==> config.mk <==
export PLATFORM = ihp-sg13g2
export DESIGN_NAME = quick_spi_sequencer_flat
export DESIGN_NICKNAME = d
export VERILOG_FILES = /design/src/rtl/quick_spi_sequencer_if.sv /design/src/rtl/quick_spi_sequencer.sv /design/src/flat_wrapper.sv
export SDC_FILE = /design/constraint.sdc
export NUM_CORES = 1
export LEC_CHECK = 0
export BUFFER_PORTS_ARGS = -buffer_cell sg13g2_buf_2
export CAP_MARGIN = 25
export CORE_AREA = 20 20 157 160
export CTS_BUF_LIST = sg13g2_buf_8 sg13g2_buf_16
export DETAILED_ROUTE_END_ITERATION = 10
export DIE_AREA = 0 0 177 180
export PLACE_DENSITY = 0.87
export SLEW_MARGIN = 20
export SYNTH_ARGS = -nofsm -noshare
export SYNTH_HDL_FRONTEND = slang
export SYNTH_SLANG_ARGS = --single-unit
==> constraint.sdc <==
create_clock -name clk -period 2.6 [get_ports clk]
set_input_delay 0.13 -clock clk [delete_from_list [all_inputs] [get_ports clk]]
set_output_delay 0.13 -clock clk [all_outputs]
set_load 0.03 [all_outputs]
==> src/rtl/quick_spi_sequencer_if.sv <==
// Command, SPI-master and read-response signal bundle for quick_spi_sequencer.
// The master modport is the sequencer's view; the slave modport is the surrounding logic's view.
interface quick_spi_sequencer_if #(
    parameter int unsigned INCOMING_DATA_WIDTH = 8,
    parameter int unsigned OUTGOING_DATA_WIDTH = 16,
    parameter int unsigned NUMBER_OF_SLAVES    = 2
);
    logic                           cmd_valid;
    logic                           cmd_ready;
    logic [NUMBER_OF_SLAVES-1:0]    cmd_slave;
    logic                           cmd_operation;
    logic [OUTGOING_DATA_WIDTH-1:0] cmd_data;

    logic                           spi_enable;
    logic                           spi_start_transaction;
    logic [NUMBER_OF_SLAVES-1:0]    spi_slave;
    logic                           spi_operation;
    logic [OUTGOING_DATA_WIDTH-1:0] spi_outgoing_data;
    logic                           spi_end_of_transaction;
    logic [INCOMING_DATA_WIDTH-1:0] spi_incoming_data;

    logic                           rsp_valid;
    logic                           rsp_ready;
    logic [INCOMING_DATA_WIDTH-1:0] rsp_data;
    logic [NUMBER_OF_SLAVES-1:0]    rsp_slave;

    modport master (
        input  cmd_valid, cmd_slave, cmd_operation, cmd_data,
               spi_end_of_transaction, spi_incoming_data, rsp_ready,
        output cmd_ready, spi_enable, spi_start_transaction, spi_slave,
               spi_operation, spi_outgoing_data, rsp_valid, rsp_data, rsp_slave
    );

    modport slave (
        output cmd_valid, cmd_slave, cmd_operation, cmd_data,
               spi_end_of_transaction, spi_incoming_data, rsp_ready,
        input  cmd_ready, spi_enable, spi_start_transaction, spi_slave,
               spi_operation, spi_outgoing_data, rsp_valid, rsp_data, rsp_slave
    );
endinterface

==> src/rtl/quick_spi_sequencer.sv <==
// Queues SPI commands in a small FIFO and issues them one at a time to an SPI master,
// enforcing a completion timeout, an inter-transaction gap and a single held read response.
module quick_spi_sequencer #(
    parameter int unsigned INCOMING_DATA_WIDTH = 8,
    parameter int unsigned OUTGOING_DATA_WIDTH = 16,
    parameter int unsigned NUMBER_OF_SLAVES    = 2,
    parameter int unsigned FIFO_DEPTH          = 4,
    parameter int unsigned TIMEOUT_CYCLES      = 1024,
    parameter int unsigned GAP_CYCLES          = 2
) (
    input  logic                          clk,
    input  logic                          reset_n,
    quick_spi_sequencer_if.master         bus,
    output logic                          busy,
    output logic                          timeout_err,
    output logic                          bad_slave_err,
    output logic [$clog2(FIFO_DEPTH):0]   fifo_count
);
    localparam int unsigned AW = $clog2(FIFO_DEPTH);
    localparam int unsigned CW = AW + 1;
    localparam int unsigned SW = NUMBER_OF_SLAVES;
    localparam int unsigned OW = OUTGOING_DATA_WIDTH;
    localparam int unsigned TW = $clog2(TIMEOUT_CYCLES + 1);
    localparam int unsigned GW = $clog2(GAP_CYCLES + 1);

    typedef enum logic [1:0] {IDLE, ISSUE, BUSY, GAP} state_t;

    state_t        state, state_nx;
    logic [SW-1:0] mem_slave [FIFO_DEPTH];
    logic          mem_op    [FIFO_DEPTH];
    logic [OW-1:0] mem_data  [FIFO_DEPTH];
    logic [AW-1:0] wr_ptr, rd_ptr;
    logic [TW-1:0] tcnt, tcnt_nx;
    logic [GW-1:0] gcnt, gcnt_nx;
    logic [CW-1:0] count_nx;
    logic          push, pop, latch, capture, rsp_clear, timeout_nx, bad_nx, head_bad;

    // Next-state, FIFO pop and event decisions
    always_comb begin
        state_nx   = state;
        tcnt_nx    = tcnt;
        gcnt_nx    = gcnt;
        pop        = 1'b0;
        latch      = 1'b0;
        capture    = 1'b0;
        timeout_nx = 1'b0;
        bad_nx     = 1'b0;
        push       = bus.cmd_valid && bus.cmd_ready;
        rsp_clear  = bus.rsp_valid && bus.rsp_ready;
        head_bad   = 32'(mem_slave[rd_ptr]) >= NUMBER_OF_SLAVES;

        case (state)
            IDLE: begin
                // A read must not be issued while an earlier response is still held
                if (fifo_count != '0 && (mem_op[rd_ptr] || !bus.rsp_valid)) begin
                    pop = 1'b1;
                    if (head_bad) begin
                        bad_nx = 1'b1;
                    end else begin
                        latch    = 1'b1;
                        state_nx = ISSUE;
                    end
                end
            end
            ISSUE: begin
                state_nx = BUSY;
                tcnt_nx  = '0;
            end
            BUSY: begin
                // Completion wins over a timeout landing on the same cycle
                if (bus.spi_end_of_transaction) begin
                    state_nx = GAP;
                    gcnt_nx  = '0;
                    capture  = !bus.spi_operation;
                end else if (tcnt == TW'(TIMEOUT_CYCLES - 1)) begin
                    state_nx   = GAP;
                    gcnt_nx    = '0;
                    timeout_nx = 1'b1;
                end else begin
                    tcnt_nx = tcnt + 1'b1;
                end
            end
            GAP: begin
                if (gcnt == GW'(GAP_CYCLES - 1)) begin
                    state_nx = IDLE;
                end else begin
                    gcnt_nx = gcnt + 1'b1;
                end
            end
            default: state_nx = IDLE;
        endcase

        count_nx = fifo_count + CW'(push) - CW'(pop);
    end

    // FIFO storage; contents are don't-care while the pointers say empty
    always_ff @(posedge clk) begin
        if (push) begin
            mem_slave[wr_ptr] <= bus.cmd_slave;
            mem_op[wr_ptr]    <= bus.cmd_operation;
            mem_data[wr_ptr]  <= bus.cmd_data;
        end
    end

    // State, pointers and all registered outputs
    always_ff @(posedge clk) begin
        if (!reset_n) begin
            state                     <= IDLE;
            tcnt                      <= '0;
            gcnt                      <= '0;
            wr_ptr                    <= '0;
            rd_ptr                    <= '0;
            fifo_count                <= '0;
            bus.cmd_ready             <= 1'b0;
            bus.spi_enable            <= 1'b0;
            bus.spi_start_transaction <= 1'b0;
            bus.spi_slave             <= '0;
            bus.spi_operation         <= 1'b0;
            bus.spi_outgoing_data     <= '0;
            bus.rsp_valid             <= 1'b0;
            bus.rsp_data              <= '0;
            bus.rsp_slave             <= '0;
            busy                      <= 1'b0;
            timeout_err               <= 1'b0;
            bad_slave_err             <= 1'b0;
        end else begin
            state                     <= state_nx;
            tcnt                      <= tcnt_nx;
            gcnt                      <= gcnt_nx;
            if (push) wr_ptr <= wr_ptr + 1'b1;
            if (pop)  rd_ptr <= rd_ptr + 1'b1;
            fifo_count                <= count_nx;
            bus.cmd_ready             <= count_nx < CW'(FIFO_DEPTH);
            bus.spi_enable            <= 1'b1;
            bus.spi_start_transaction <= (state_nx == ISSUE);
            if (latch) begin
                bus.spi_slave         <= mem_slave[rd_ptr];
                bus.spi_operation     <= mem_op[rd_ptr];
                bus.spi_outgoing_data <= mem_data[rd_ptr];
            end
            if (capture) begin
                bus.rsp_valid <= 1'b1;
                bus.rsp_data  <= bus.spi_incoming_data;
                bus.rsp_slave <= bus.spi_slave;
            end else if (rsp_clear) begin
                bus.rsp_valid <= 1'b0;
            end
            busy                      <= (state_nx != IDLE) || (count_nx != '0);
            timeout_err               <= timeout_nx;
            bad_slave_err             <= bad_nx;
        end
    end
endmodule

==> src/flat_wrapper.sv <==
// flat-port wrapper written by rule: the top's interface ports become plain ports
module quick_spi_sequencer_flat 
#(
    parameter int unsigned INCOMING_DATA_WIDTH = 8,
    parameter int unsigned OUTGOING_DATA_WIDTH = 16,
    parameter int unsigned NUMBER_OF_SLAVES    = 2,
    parameter int unsigned FIFO_DEPTH          = 4,
    parameter int unsigned TIMEOUT_CYCLES      = 1024,
    parameter int unsigned GAP_CYCLES          = 2
)
  (clk, reset_n, busy, timeout_err, bad_slave_err, fifo_count, bus_cmd_valid, bus_cmd_slave, bus_cmd_operation, bus_cmd_data, bus_spi_end_of_transaction, bus_spi_incoming_data, bus_rsp_ready, bus_cmd_ready, bus_spi_enable, bus_spi_start_transaction, bus_spi_slave, bus_spi_operation, bus_spi_outgoing_data, bus_rsp_valid, bus_rsp_data, bus_rsp_slave);
  quick_spi_sequencer_if #(.INCOMING_DATA_WIDTH(INCOMING_DATA_WIDTH), .OUTGOING_DATA_WIDTH(OUTGOING_DATA_WIDTH), .NUMBER_OF_SLAVES(NUMBER_OF_SLAVES)) bus_i ();
  input  logic clk;
  input  logic reset_n;
  output logic busy;
  output logic timeout_err;
  output logic bad_slave_err;
  output logic [$clog2(FIFO_DEPTH):0] fifo_count;
  input wire logic [$bits(bus_i.cmd_valid)-1:0] bus_cmd_valid;
  input wire logic [$bits(bus_i.cmd_slave)-1:0] bus_cmd_slave;
  input wire logic [$bits(bus_i.cmd_operation)-1:0] bus_cmd_operation;
  input wire logic [$bits(bus_i.cmd_data)-1:0] bus_cmd_data;
  input wire logic [$bits(bus_i.spi_end_of_transaction)-1:0] bus_spi_end_of_transaction;
  input wire logic [$bits(bus_i.spi_incoming_data)-1:0] bus_spi_incoming_data;
  input wire logic [$bits(bus_i.rsp_ready)-1:0] bus_rsp_ready;
  output wire logic [$bits(bus_i.cmd_ready)-1:0] bus_cmd_ready;
  output wire logic [$bits(bus_i.spi_enable)-1:0] bus_spi_enable;
  output wire logic [$bits(bus_i.spi_start_transaction)-1:0] bus_spi_start_transaction;
  output wire logic [$bits(bus_i.spi_slave)-1:0] bus_spi_slave;
  output wire logic [$bits(bus_i.spi_operation)-1:0] bus_spi_operation;
  output wire logic [$bits(bus_i.spi_outgoing_data)-1:0] bus_spi_outgoing_data;
  output wire logic [$bits(bus_i.rsp_valid)-1:0] bus_rsp_valid;
  output wire logic [$bits(bus_i.rsp_data)-1:0] bus_rsp_data;
  output wire logic [$bits(bus_i.rsp_slave)-1:0] bus_rsp_slave;
  assign bus_i.cmd_valid = bus_cmd_valid;
  assign bus_i.cmd_slave = bus_cmd_slave;
  assign bus_i.cmd_operation = bus_cmd_operation;
  assign bus_i.cmd_data = bus_cmd_data;
  assign bus_i.spi_end_of_transaction = bus_spi_end_of_transaction;
  assign bus_i.spi_incoming_data = bus_spi_incoming_data;
  assign bus_i.rsp_ready = bus_rsp_ready;
  assign bus_cmd_ready = bus_i.cmd_ready;
  assign bus_spi_enable = bus_i.spi_enable;
  assign bus_spi_start_transaction = bus_i.spi_start_transaction;
  assign bus_spi_slave = bus_i.spi_slave;
  assign bus_spi_operation = bus_i.spi_operation;
  assign bus_spi_outgoing_data = bus_i.spi_outgoing_data;
  assign bus_rsp_valid = bus_i.rsp_valid;
  assign bus_rsp_data = bus_i.rsp_data;
  assign bus_rsp_slave = bus_i.rsp_slave;
  quick_spi_sequencer #(.INCOMING_DATA_WIDTH(INCOMING_DATA_WIDTH), .OUTGOING_DATA_WIDTH(OUTGOING_DATA_WIDTH), .NUMBER_OF_SLAVES(NUMBER_OF_SLAVES), .FIFO_DEPTH(FIFO_DEPTH), .TIMEOUT_CYCLES(TIMEOUT_CYCLES), .GAP_CYCLES(GAP_CYCLES)) u_core (.clk(clk), .reset_n(reset_n), .bus(bus_i), .busy(busy), .timeout_err(timeout_err), .bad_slave_err(bad_slave_err), .fifo_count(fifo_count));
endmodule
# [Word-level counts from Yosys, hierarchy flattened]
# Memories as Yosys holds them, arrays and structs flattened. A register that Yosys moved wholly into a read port is not among the register bits.
# Index checks and enable logic that the tools add are counted.
[op_classes] bitwise_logic=2 order_cmp=2 n_shift=0 n_reduce_logical=19 multipliers=0 div=0 mux=31 n_addsub=6 eq_ne=10
[op_table] op="$mux W2" count=12
[op_table] op="$mux W11" count=2
[op_table] op="$pmux W11 S2" count=1
[op_table] op="$mux W1" count=14
[op_table] op="$add A11 B1 Y11 const B" count=1
[op_table] op="$eq A11 B10 Y1 const B" count=1
[op_table] op="$reduce_and A3 Y1" count=3
[op_table] op="$pmux W2 S4" count=1
[op_table] op="$reduce_bool A2 Y1" count=4
[op_table] op="$add A2 B1 Y2 const B" count=3
[op_table] op="$eq A2 B1 Y1 const B" count=3
[op_table] op="$ne A2 B2 Y1 const B" count=3
[op_table] op="$reduce_bool A3 Y1" count=2
[op_table] op="$eq A2 B2 Y1 const B" count=2
[op_table] op="$pmux W2 S2" count=1
[op_table] op="$add A3 B1 Y3" count=1
[op_table] op="$logic_and A1 B1 Y1" count=3
[op_table] op="$logic_not A1 Y1" count=3
[op_table] op="$lt A3 B3 Y1 const B" count=1
[op_table] op="$ne A3 B2 Y1 const B" count=1
[op_table] op="$reduce_or A3 Y1" count=1
[op_table] op="$sub A3 B1 Y3" count=1
[op_table] op="$ge A2 B2 Y1 const B" count=1
[op_table] op="$logic_not A2 Y1" count=1
[op_table] op="other kinds (2)" count=4
[word_totals] romBits=0 elab_cells=90 input_bits=32 memories=3 out_inout_bits=39 reg_bits=42 mem_bits_rw=76 latchBits=0
[memory_table] name="u_core.mem_data" depth=4 width=16 rd=1 rd_clocked_by_memory_dff=1 write_ports=1 line="quick_spi_sequencer.sv:31" text="logic [OW-1:0] mem_data [FIFO_DEPTH];"
[memory_table] name="u_core.mem_slave" depth=4 width=2 rd=1 rd_clocked_by_memory_dff=1 write_ports=1 line="quick_spi_sequencer.sv:29" text="logic [SW-1:0] mem_slave [FIFO_DEPTH];"
[memory_table] name="u_core.mem_op" depth=4 width=1 rd=1 rd_clocked_by_memory_dff=1 write_ports=1 line="quick_spi_sequencer.sv:30" text="logic mem_op [FIFO_DEPTH];"

# [Logic depth before layout (Yosys ltp)]
# Gate-level depths: netlist of the first run.
[depth] word_depth=8 depth_mapped=8

# [Worst setup path after synthesis of the first run]
# Ideal clock, no wire load.
[synth_timing] path_type="reg-to-reg" from="register with a tool-made name" to="register u_core.bus.spi_slave[0] (netlist name)" path_stages_with_launch=8 path_buffers=2 slack_ps=1375 synth_period_minus_slack_ps=1225 t_arrival_ps=1108 path_cell_list="dfrbpq_1 > mux2_2 > o21ai_1 > nor4_2 > buf_8 > buf_16 > mux2_1 > and2_1"

==> impl_results.md, run 1 <==
- Status: finished, violations left
- Failing checks: max-fanout violations
- Tmin final: 1.70 ns
- Initial Utilization: 0.622
- PwrDens: 477 nW/um2
- Final layout net count: 809
- Root Buffer: buf_8
- Post-CTS Setup Inserts: 0
- Die width: 177 um
- Total Routing Usage GR: 0.0906
- Sink Count: 136
- FF-to-FF End: u_core.bus.spi_outgoing_data[12]$_SDFFE_PN0P_
- Cell Chain, Critical Path: mux2_2 -> o21ai_1 -> nor4_2 -> buf_1 -> mux2_1 -> and2_1
- Antenna cells: 0
- Crit path launch type: flip-flop
- Slew @ Worst Pin: between 0.4 and 0.5 ns
- Max-capacitance violation count: 0
- Setup CP Type: reg -> reg
- Tapcell Cnt: 0
- Routed Antenna Nets: 0
- Post-CTS sizing: 0
- Vias in the first global route: 4,787
- Insertion delay to the later sink of the worst-skew pair: 0.37 ns
- Drt first-iter violations: 333
- CP max FO: 8
- Leak Pwr: 367 nW
- R2R setup slack: 0.90 ns
- Global route overflow: 0
- GP Congestion: 0.512
- PortBufs: 70
- End of the critical path: u_core.bus.spi_outgoing_data[12]$_SDFFE_PN0P_
- Drt first pass iters: 5
- Post-Synthesis Cell Area: between 10,000 and 15,000 um2
- Setup TNS: 0 ns
- # rows: 36
- First-pass GRT wire length: 33,300 um
- Reg2Reg Depth: 6
- Slew Limit Fails: 0
- Hold Vio Cnt, Final: 0
- Synth cell types: 38
- Area grow syn2layout: 29.2%
- F_max: about 590 MHz
- Detailed Route WL: ~21,000 um
- Die Height: around 180 um
- WL per Instance: 27.2 um
- Pin count of the biggest net entering global routing: 17
- Dpl hpwl: 14,900 um
- Vias: 4,622
- Initial antenna violation count: 0
- Post-layout util: 0.803
- FF+latch count, synth: about 140
- Syn Inst Count: roughly 500
- DRC viols: 0
- Critical-path cell with the highest stage delay: nor4_2
- # IOs: 71
- H-tree lvl count: 5
- Slew HR: 0.821
- Crit. End Element: flip-flop
- Fin Hold WS: ~0.0094 ns
- Area of the core: 18,600 um2
- Period Utilization, post-route: 0.655
- Clk slew on worst S/H paths: 0.03 ns
- CTS tree: done
- Die area: 31,900 um2
- Main synth FF type: dfrbpq_1
- Commonest non-fill, non-tap cells in the layout: 136 x dfrbpq_1, 136 x tiehi, 90 x mux2_1
- Critical Path RT: 2.85 ns
- Critical path's largest stage delay: 0.33 ns
- Hold crit path type: in -> reg
- Clock tree buffer depth: 3
- Maximum vdd drop: 5990 uV
- Vias per std cell: 5.90
- Max-fanout violation count: 1
- Total of warnings raised by yosys: 1
- Tot Pwr: 7.14 mW
- RSZ-0062 raised after global routing: no
- Worst clock skew: approximately 0.011 ns
- Final setup violation count: 0
- Synth Area per Inst: 23.4 um2
- Worst Path Arrival: 1.95 ns
- Register area share after synthesis: 0.576
- Share of layout cells above drive strength 1: 0.178
- TritonCTS buffer count: 49
[cell type report]
class	count	area (um2)
inverter	12	67.1
timing repair buffer	131	1330
fill	601	3660
tie	136	987
multi-input combinational	311	4360
sequential	136	6660
clock buffer	49	1500
clock inverter	8	43.5
[worst min path at each step]
stage | start | end | slack (ns) | depth (start not counted)
floorplan | reset_n | u_core.bus.spi_enable$_DFF_P_ | 0.16 | 0
global placement | u_core.gcnt[1]$_SDFFE_PN0P_ | u_core.gcnt[1]$_SDFFE_PN0P_ | 0.26 | 2
detailed placement | u_core.gcnt[1]$_SDFFE_PN0P_ | u_core.gcnt[1]$_SDFFE_PN0P_ | 0.26 | 2
CTS | bus_cmd_data[1] | u_core.mem_data[0][1]$_DFFE_PP_ | 0.0005 | 2
global route | bus_cmd_data[1] | u_core.mem_data[0][1]$_DFFE_PP_ | 0.01 | 2
finish | bus_cmd_data[1] | u_core.mem_data[0][1]$_DFFE_PP_ | 0.009 | 2
[critical path, delay by kind of cell, from the launching register on]
family,cells,cell delay (ns)
flip-flops,1,0.25
multiplexers,2,0.41
AO/OA/AOI/OAI,1,0.16
buffers and inverters,1,0.33
AND/OR/NAND/NOR,2,0.43
[through the flow]
stage / cell area [um2] / setup WS, ns / instances
floorplan: 12600 / 1.38 / 630
global route: 15000 / 0.833 / 783
CTS: 15000 / 0.890 / 783
global placement: 13000 / 1.01 / 698
detailed placement: 13000 / 0.923 / 698
finish: 15000 / 0.896 / 783
[kinds of logic (layout without fill, tap and decap cells)]
kind of cell | after synthesis | after routing | share of synthesized area
AND/OR/NAND/NOR | 142 | 142 | 0.113
flip-flops | 136 | 136 | 0.576
multiplexers | 120 | 120 | 0.221
buffers and inverters | 47 | 200 | 0.0470
AO/OA/AOI/OAI | 43 | 43 | 0.0353
XOR/XNOR | 6 | 6 | 0.00752
other | 1 | 136 | 0.000627
[power by group]
part / internal (mW) / total, mW / switching, mW
registers: 3.31 / 3.48 / 0.168
logic: 0.615 / 1.07 / 0.459
clock network: 1.83 / 2.58 / 0.753
total: 5.76 / 7.14 / 1.38
[Yosys cell counts, types with 2 or more instances]
library cell / count / area [um2]
a21oi_1: 24 / 218
a22oi_1: 2 / 21.7
and2_1: 24 / 218
and3_1: 4 / 50.8
and4_1: 3 / 43.5
buf_1: 11 / 79.8
buf_2: 10 / 90.7
buf_4: 4 / 58.1
buf_8: 8 / 189
dfrbpq_1: 136 / 6660
inv_1: 11 / 59.9
mux2_1: 90 / 1630
mux2_2: 12 / 240
mux4_1: 18 / 686
nand2_1: 29 / 210
nand2b_1: 12 / 109
nand3_1: 11 / 99.8
nand3b_1: 2 / 25.4
nand4_1: 12 / 131
nor2_1: 17 / 123
nor2_2: 2 / 21.8
nor2b_1: 3 / 27.2
nor3_1: 10 / 90.7
nor4_1: 6 / 65.3
o21ai_1: 14 / 127
or2_1: 3 / 27.2
xnor2_1: 6 / 87.1
[state kept, by name, indices dropped and copies added (netlist names), 3 cells and up, named ones only]
register                      flops
u_core.bus.rsp_data               8
u_core.bus.spi_outgoing_data     16
u_core.fifo_count                 3
u_core.mem_data                  64
u_core.mem_op                     4
u_core.mem_slave                  8
u_core.tcnt                      11
[routing by layer]
metal   vias to the layer above  GRT usage  wire length [um]
Metal5                        -          0                 5
Metal4                        3   0.000697               791
Metal3                      158      0.130              8550
Metal2                     2135      0.244             12000
Metal1                     2326          -                 -
[what timing repair did]
item,CTS,global route
endpoints found under the setup margin,0,0
endpoints found under the hold margin,82,0
hold buffers,28,0
No activity file was read; power rests on OpenSTA's default activity.
==> run 2: changes to the inputs <==
Settings changed: CORE_AREA 20 20 157 160 to 20 20 163 166, DIE_AREA 0 0 177 180 to 0 0 183 186, PLACE_DENSITY 0.87 to 0.8.
Clock period 2.6 ns to 1.7 ns, I/O delays scaled along.
==> run 2 against run 1 <==
The flow still finishes with violations (max-fanout violations). Cell area is 0.57% higher. Cell count is 0.89% higher. Sequential share of layout area is 0.25 points lower. Worst hold slack better by 0.062 ns. Count of clock-buffer cells in the layout stayed put. Non-clock buffer count is 7 higher. Fmax is 13% higher. First-iteration DRC count is 44% lower. Core utilization is 4.9 points lower. Setup slack worse by 0.71 ns. Flip-flop and latch count stayed put. Critical path depth stayed put.
==> impl_results.md, run 2 (synthesis gave the netlist of run 1 again) <==
- Slew HR: 0.831
- Leak Pwr: 432 nW
- Seq pwr share: 0.487
- Drt first-iter violations: ~190
- Post-CTS sizing: 0
- Vias in the first global route: between 4,000 and 5,000
- Area grow syn2layout: 30.0%
- H-tree lvl count: 5
- Crit. End Element: flip-flop
- Period Utilization, post-route: 0.890
- Detailed Route WL: approximately 20,000 um
- Slew @ Worst Pin: 0.424 ns
- Max-fanout violation count: 1
- Tapcell Cnt: 0
- WL per Instance: 25.8 um
- CP max FO: 7
- Initial Utilization: 0.580
- # rows: 37
- Hold Vio Cnt, Final: 0
- Final setup violation count: 0
- Comb power frac: 0.151
- Die area: 34,000 um2
- Sw Share: 0.190
- DRC viols: 0
- Fin worst setup slack: 0.187 ns
- Pin count of the biggest net entering global routing: 17
- PortBufs: 70
- Cell Chain, Critical Path: mux4_1 -> nor4_2 -> buf_1 -> buf_2 -> mux2_2 -> and2_1
- F_max: 661 MHz
- Critical-path cell with the highest stage delay: mux4_1
- RSZ-0062 raised after global routing: no
- Drt first pass iters: 4
- Register area: ~6700 um2
- Setup WS pre-CTS: 0.220 ns
- Initial antenna violation count: 0
- Hold crit path type: in -> reg
- Largest regs: u_core.mem_data: 64 flops, u_core.bus.spi_outgoing_data: 16 flops, u_core.tcnt: 11 flops
- Sink Count: 136
- Fill count: 765
- Pint: 8.82 mW
- Area of the core: 19,900 um2
- First-pass GRT wire length: 32,400 um
- Max reg flops: 64
- Global route overflow: 0
- Slew Limit Fails: 0
- Largest register by flop count: u_core.mem_data
- Commonest non-fill, non-tap cells in the layout: 136 x dfrbpq_1, 136 x tiehi, 90 x mux2_1
- Root Buffer: buf_8
- Worst clock skew: 0.0151 ns
- Die width: 183 um
- Dpl hpwl: around 14,000 um
- GP Congestion: between 0.5 and 0.6
- Final layout net count: between 800 and 900
- Share of layout cells above drive strength 1: 0.187
- Maximum vdd drop: 11,200 uV
- Clock tree buffer depth: 3
- Die Height: 186 um
- Routed Antenna Nets: 0
- Setup TNS: 0 ns
- Clk slew on worst S/H paths: around 0.03 ns
- Crit path launch type: flip-flop
- Max-capacitance violation count: 0
- Vias per std cell: 5.58
- Tot Pwr: ~11 mW
- Multi-input gate area: 4360 um2
- Critical path's largest stage delay: 0.32 ns
- CTS tree: done
- TritonCTS buffer count: between 40 and 50
- Clk pwr share: 0.363
- Tmin final: roughly 1.5 ns
- Vias: ~4,400
- Failing checks: max-fanout violations
- PwrDens: roughly 720 nW/um2
- Insertion delay to the later sink of the worst-skew pair: between 0.3 and 0.4 ns
- # IOs: 71
- Net Sw Power: 2.07 mW
- Worst Path Arrival: 1.76 ns
- Critical Path RT: 1.95 ns
- Status: finished, violations left
- Setup CP Type: reg -> reg
- Antenna cells: 0
- Total Routing Usage GR: 0.0822
==> run 2: changes by cell type in the layout (fill, tap and decap cells not counted) <==
cell           before  now
buf_2              70   79
dlygate4sd3_1      28   30
buf_1              33   29
==> run 2: timing repair <==
| item | 4_1_cts | 5_1_grt |
|---|---|---|
| hold buffers | 30 | 0 |
| setup buffers | 0 | 0 |
| endpoints found under the hold margin | 90 | 0 |
==> run 2: per-layer routing <==
layer	track usage	wire length (um)	vias up
Metal1	-	-	2336
Metal4	0	315	0
Metal2	0.220	11400	1993
Metal3	0.122	8610	80
Metal5	0	0	-
==> run 2: path summary, 6_finish.rpt <==
path / startpoint / end / slack (ns) / cells after the start
max: flip-flop / u_core.bus.spi_outgoing_data[1]$_SDFFE_PN0P_ / 0.19 / 6
min: bus_cmd_valid / u_core.wr_ptr[0]$_SDFFE_PN0P_ / 0.07 / 4
max reg2reg: flip-flop / u_core.bus.spi_outgoing_data[1]$_SDFFE_PN0P_ / 0.19 / 6
min reg2reg: u_core.gcnt[1]$_SDFFE_PN0P_ / u_core.gcnt[1]$_SDFFE_PN0P_ / 0.27 / 2
==> run 2: stage by stage <==
step                       util  hold WS (ns)  instances  area, um2
after floorplan               -         0.117        630      12600
after global placement    0.652         0.213        703      13000
after detailed placement  0.652         0.210        703      13000
after CTS                 0.754        0.0579        790      15000
after global routing      0.754        0.0704        790      15000
final                     0.754        0.0717        790      15000
==> run 2: power groups by stage <==
| stage | Clock (mW) | Combinational (mW) | Sequential (mW) |
|---|---|---|---|
| detailed placement | 0 | 1.58 | 5.33 |
| finish | 3.95 | 1.64 | 5.30 |
| global placement | 0 | 1.55 | 5.31 |
| CTS | 3.99 | 1.64 | 5.30 |
| floorplan | 0 | 1.25 | 5.34 |
| global route | 4.14 | 1.75 | 5.34 |
==> run 2: layout make-up <==
class / instances / area share
multi-input cells: 311 / 0.290
repair buffers: 138 / 0.0942
clock buffers: 49 / 0.100
clock inverters: 8 / 0.00290
flip-flops and latches: 136 / 0.443
inverters: 12 / 0.00446
tie cells: 136 / 0.0656
==> run 2: worst max-delay path, delay by kind of cell (launching register included) <==
kind	cells	cell delay [ns]
flip-flops	1	0.27
buffers and inverters	2	0.31
multiplexers	2	0.53
AND/OR/NAND/NOR	2	0.28
==> run 3: changes to the inputs <==
Settings changed: CORE_AREA 20 20 163 166 to 20 20 221 224, DIE_AREA 0 0 183 186 to 0 0 241 244, PLACE_DENSITY 0.8 to 0.46.
==> run 3 against run 2 <==
The run still ends with max-fanout violations unresolved. Sequential share of layout area down 0.27 points. Die area up 73%. Cell area up 0.60%. Critical path depth unchanged. Count of clock-buffer cells in the layout unchanged. Cell count up 0.51%. First-iteration DRC count down 47%. Highest routed layer unchanged. Fmax up 3.8%. Non-clock buffer count up 4.
==> impl_results.md, run 3 (synthesis gave the netlist of run 1 again) <==
- Sink Count: 136
- Period Utilization, post-route: 0.858
- Slew HR: 0.817
- Critical path's largest stage delay: 0.31 ns
- PortBufs: 70
- Clk slew on worst S/H paths: 0.02 ns
- Failing checks: max-fanout violations
- H-tree lvl count: 5
- Area grow syn2layout: 30.7%
- Largest regs: u_core.mem_data: 64 flops, u_core.bus.spi_outgoing_data: 16 flops, u_core.tcnt: 11 flops
- Largest register by flop count: u_core.mem_data
- Fin Hold WS: 0.0634 ns
- First-pass GRT wire length: 33,600 um
- RSZ-0062 raised after global routing: no
- Pin count of the biggest net entering global routing: 17
- Fill count: 2,473
- Critical Path RT: 1.95 ns
- Area of the core: about 40,000 um2
- Cell Chain, Critical Path: mux4_1 -> nor4_2 -> buf_1 -> buf_1 -> mux2_2 -> and2_1
- # IOs: ~70
- Max-fanout violation count: 1
- Clock tree buffer depth: 3
- Fin cells: 794
- Critical-path cell with the highest stage delay: mux4_1
- Crit path launch type: flip-flop
- Seq pwr share: 0.486
- Dpl hpwl: between 15,000 and 20,000 um
- Post-CTS sizing: 0
- Tapcell Cnt: 0
- CP max FO: 6
- Leak Pwr: 1670 nW
- Drt first-iter violations: 99
- Vias in the first global route: 4,800
- Drt first pass iters: 4
- Hold Vio Cnt, Final: 0
- GP Congestion: between 0.5 and 0.6
- Net Sw Power: 2.10 mW
- CTS tree: done
- Setup CP Type: reg -> reg
- Final setup violation count: 0
- Routed Antenna Nets: 0
- Crit path buf inv count: 2
- DRC viols: 0
- R2R setup slack: roughly 0.24 ns
- Worst clock skew: 0.00851 ns
- Worst Path Arrival: 1.71 ns
- Crit. End Element: flip-flop
- PwrDens: about 720 nW/um2
- Worst path most repeated cell: buf_1
- Die Height: 244 um
- Root Buffer: buf_8
- Tmin final: 1.46 ns
- Final layout net count: approximately 800
- Die width: approximately 240 um
- Vias per std cell: 5.39
- Initial Utilization: 0.288
- WL per Instance: ~28 um
- F_max: about 690 MHz
- Slew Limit Fails: 0
- Initial antenna violation count: 0
- Crit path max-delay family: multiplexers
- Cells after DPL: 705
- Vias: 4,278
- Die area: 58,800 um2
- Clk pwr share: 0.364
- Share of layout cells above drive strength 1: 0.191
- Antenna cells: 0
- Max reg flops: 64
- Maximum vdd drop: approximately 14,000 uV
- Max-capacitance violation count: 0
- Global route overflow: 0
- # rows: 53
- Pint: about 9 mW
- Comb power frac: 0.150
- Insertion delay to the later sink of the worst-skew pair: 0.37 ns
- Hold crit path type: in -> reg
- Status: finished, violations left
- Sw Share: 0.192
- TritonCTS buffer count: 49
- Detailed Route WL: between 20,000 and 25,000 um
- Slew @ Worst Pin: 0.458 ns
- Total Routing Usage GR: 0.0507
- Commonest non-fill, non-tap cells in the layout: 136 x dfrbpq_1, 136 x tiehi, 90 x mux2_1
run 3: cell count changes in the layout (fill, tap and decap cells not counted), sizes merged:
cell  previous run  this run
buf            157       161
run 3: power by group through the flow:
| stage | clock (mW) | combinational (mW) | sequential, mW |
|---|---|---|---|
| after floorplan | 0 | 1.25 | 5.34 |
| after global placement | 0 | 1.60 | 5.35 |
| after detailed placement | 0 | 1.60 | 5.36 |
| after CTS | 4.03 | 1.67 | 5.33 |
| after global routing | 4.20 | 1.79 | 5.37 |
| final | 3.98 | 1.65 | 5.31 |
run 3: through the flow:
stage	worst slack (ns)	TNS (ns)	instance area [um2]	util	total power, mW
final	0.242	0	15100	0.376	10.9
after global routing	0.137	0	15100	0.376	11.4
after CTS	0.237	0	15100	0.376	11.0
after detailed placement	-0.0533	-0.439	13100	0.325	6.97
after global placement	0.0278	0	13100	0.325	6.95
after floorplan	0.475	0	12600	-	6.59
run 3: worst register-to-register path: cells and delay by family, from the launching register on:
family,cells,stage delay (ns)
muxes,2,0.49
buffers and inverters,2,0.29
and+or+nand+nor,2,0.29
DFF,1,0.28
run 3: final cells by class:
class                           instances  area (um2)  area share
Multi-Input combinational cell        311        4360       0.288
Inverter                               12        67.1     0.00444
Tie cell                              136         987      0.0652
Clock buffer                           49        1500      0.0994
Sequential cell                       136        6660       0.440
Timing Repair Buffer                  142        1510      0.0996
Clock inverter                          8        43.5     0.00288
run 3: final timing paths:
path | startpoint | to | cells after the start
max | flip-flop | u_core.bus.spi_outgoing_data[0]$_SDFFE_PN0P_ | 6
min | bus_cmd_valid | u_core.wr_ptr[1]$_SDFFE_PN0P_ | 5
max reg2reg | flip-flop | u_core.bus.spi_outgoing_data[0]$_SDFFE_PN0P_ | 6
min reg2reg | u_core.gcnt[1]$_SDFFE_PN0P_ | u_core.gcnt[1]$_SDFFE_PN0P_ | 2
run 3: routing by layer:
metal / up-vias / GRT usage / routed length [um]
Metal1: 2348 / - / -
Metal2: 1901 / 0.123 / 11800
Metal3: 29 / 0.0841 / 9930
Metal4: 0 / 0 / 123
Metal5: - / 0 / 0
run 3: what timing repair did:
item / CTS / global route
endpoints found under the setup margin: 13 / 0
hold buffers: 30 / 0
setup buffers: 2 / 0
hold endpoints to repair: 89 / 0
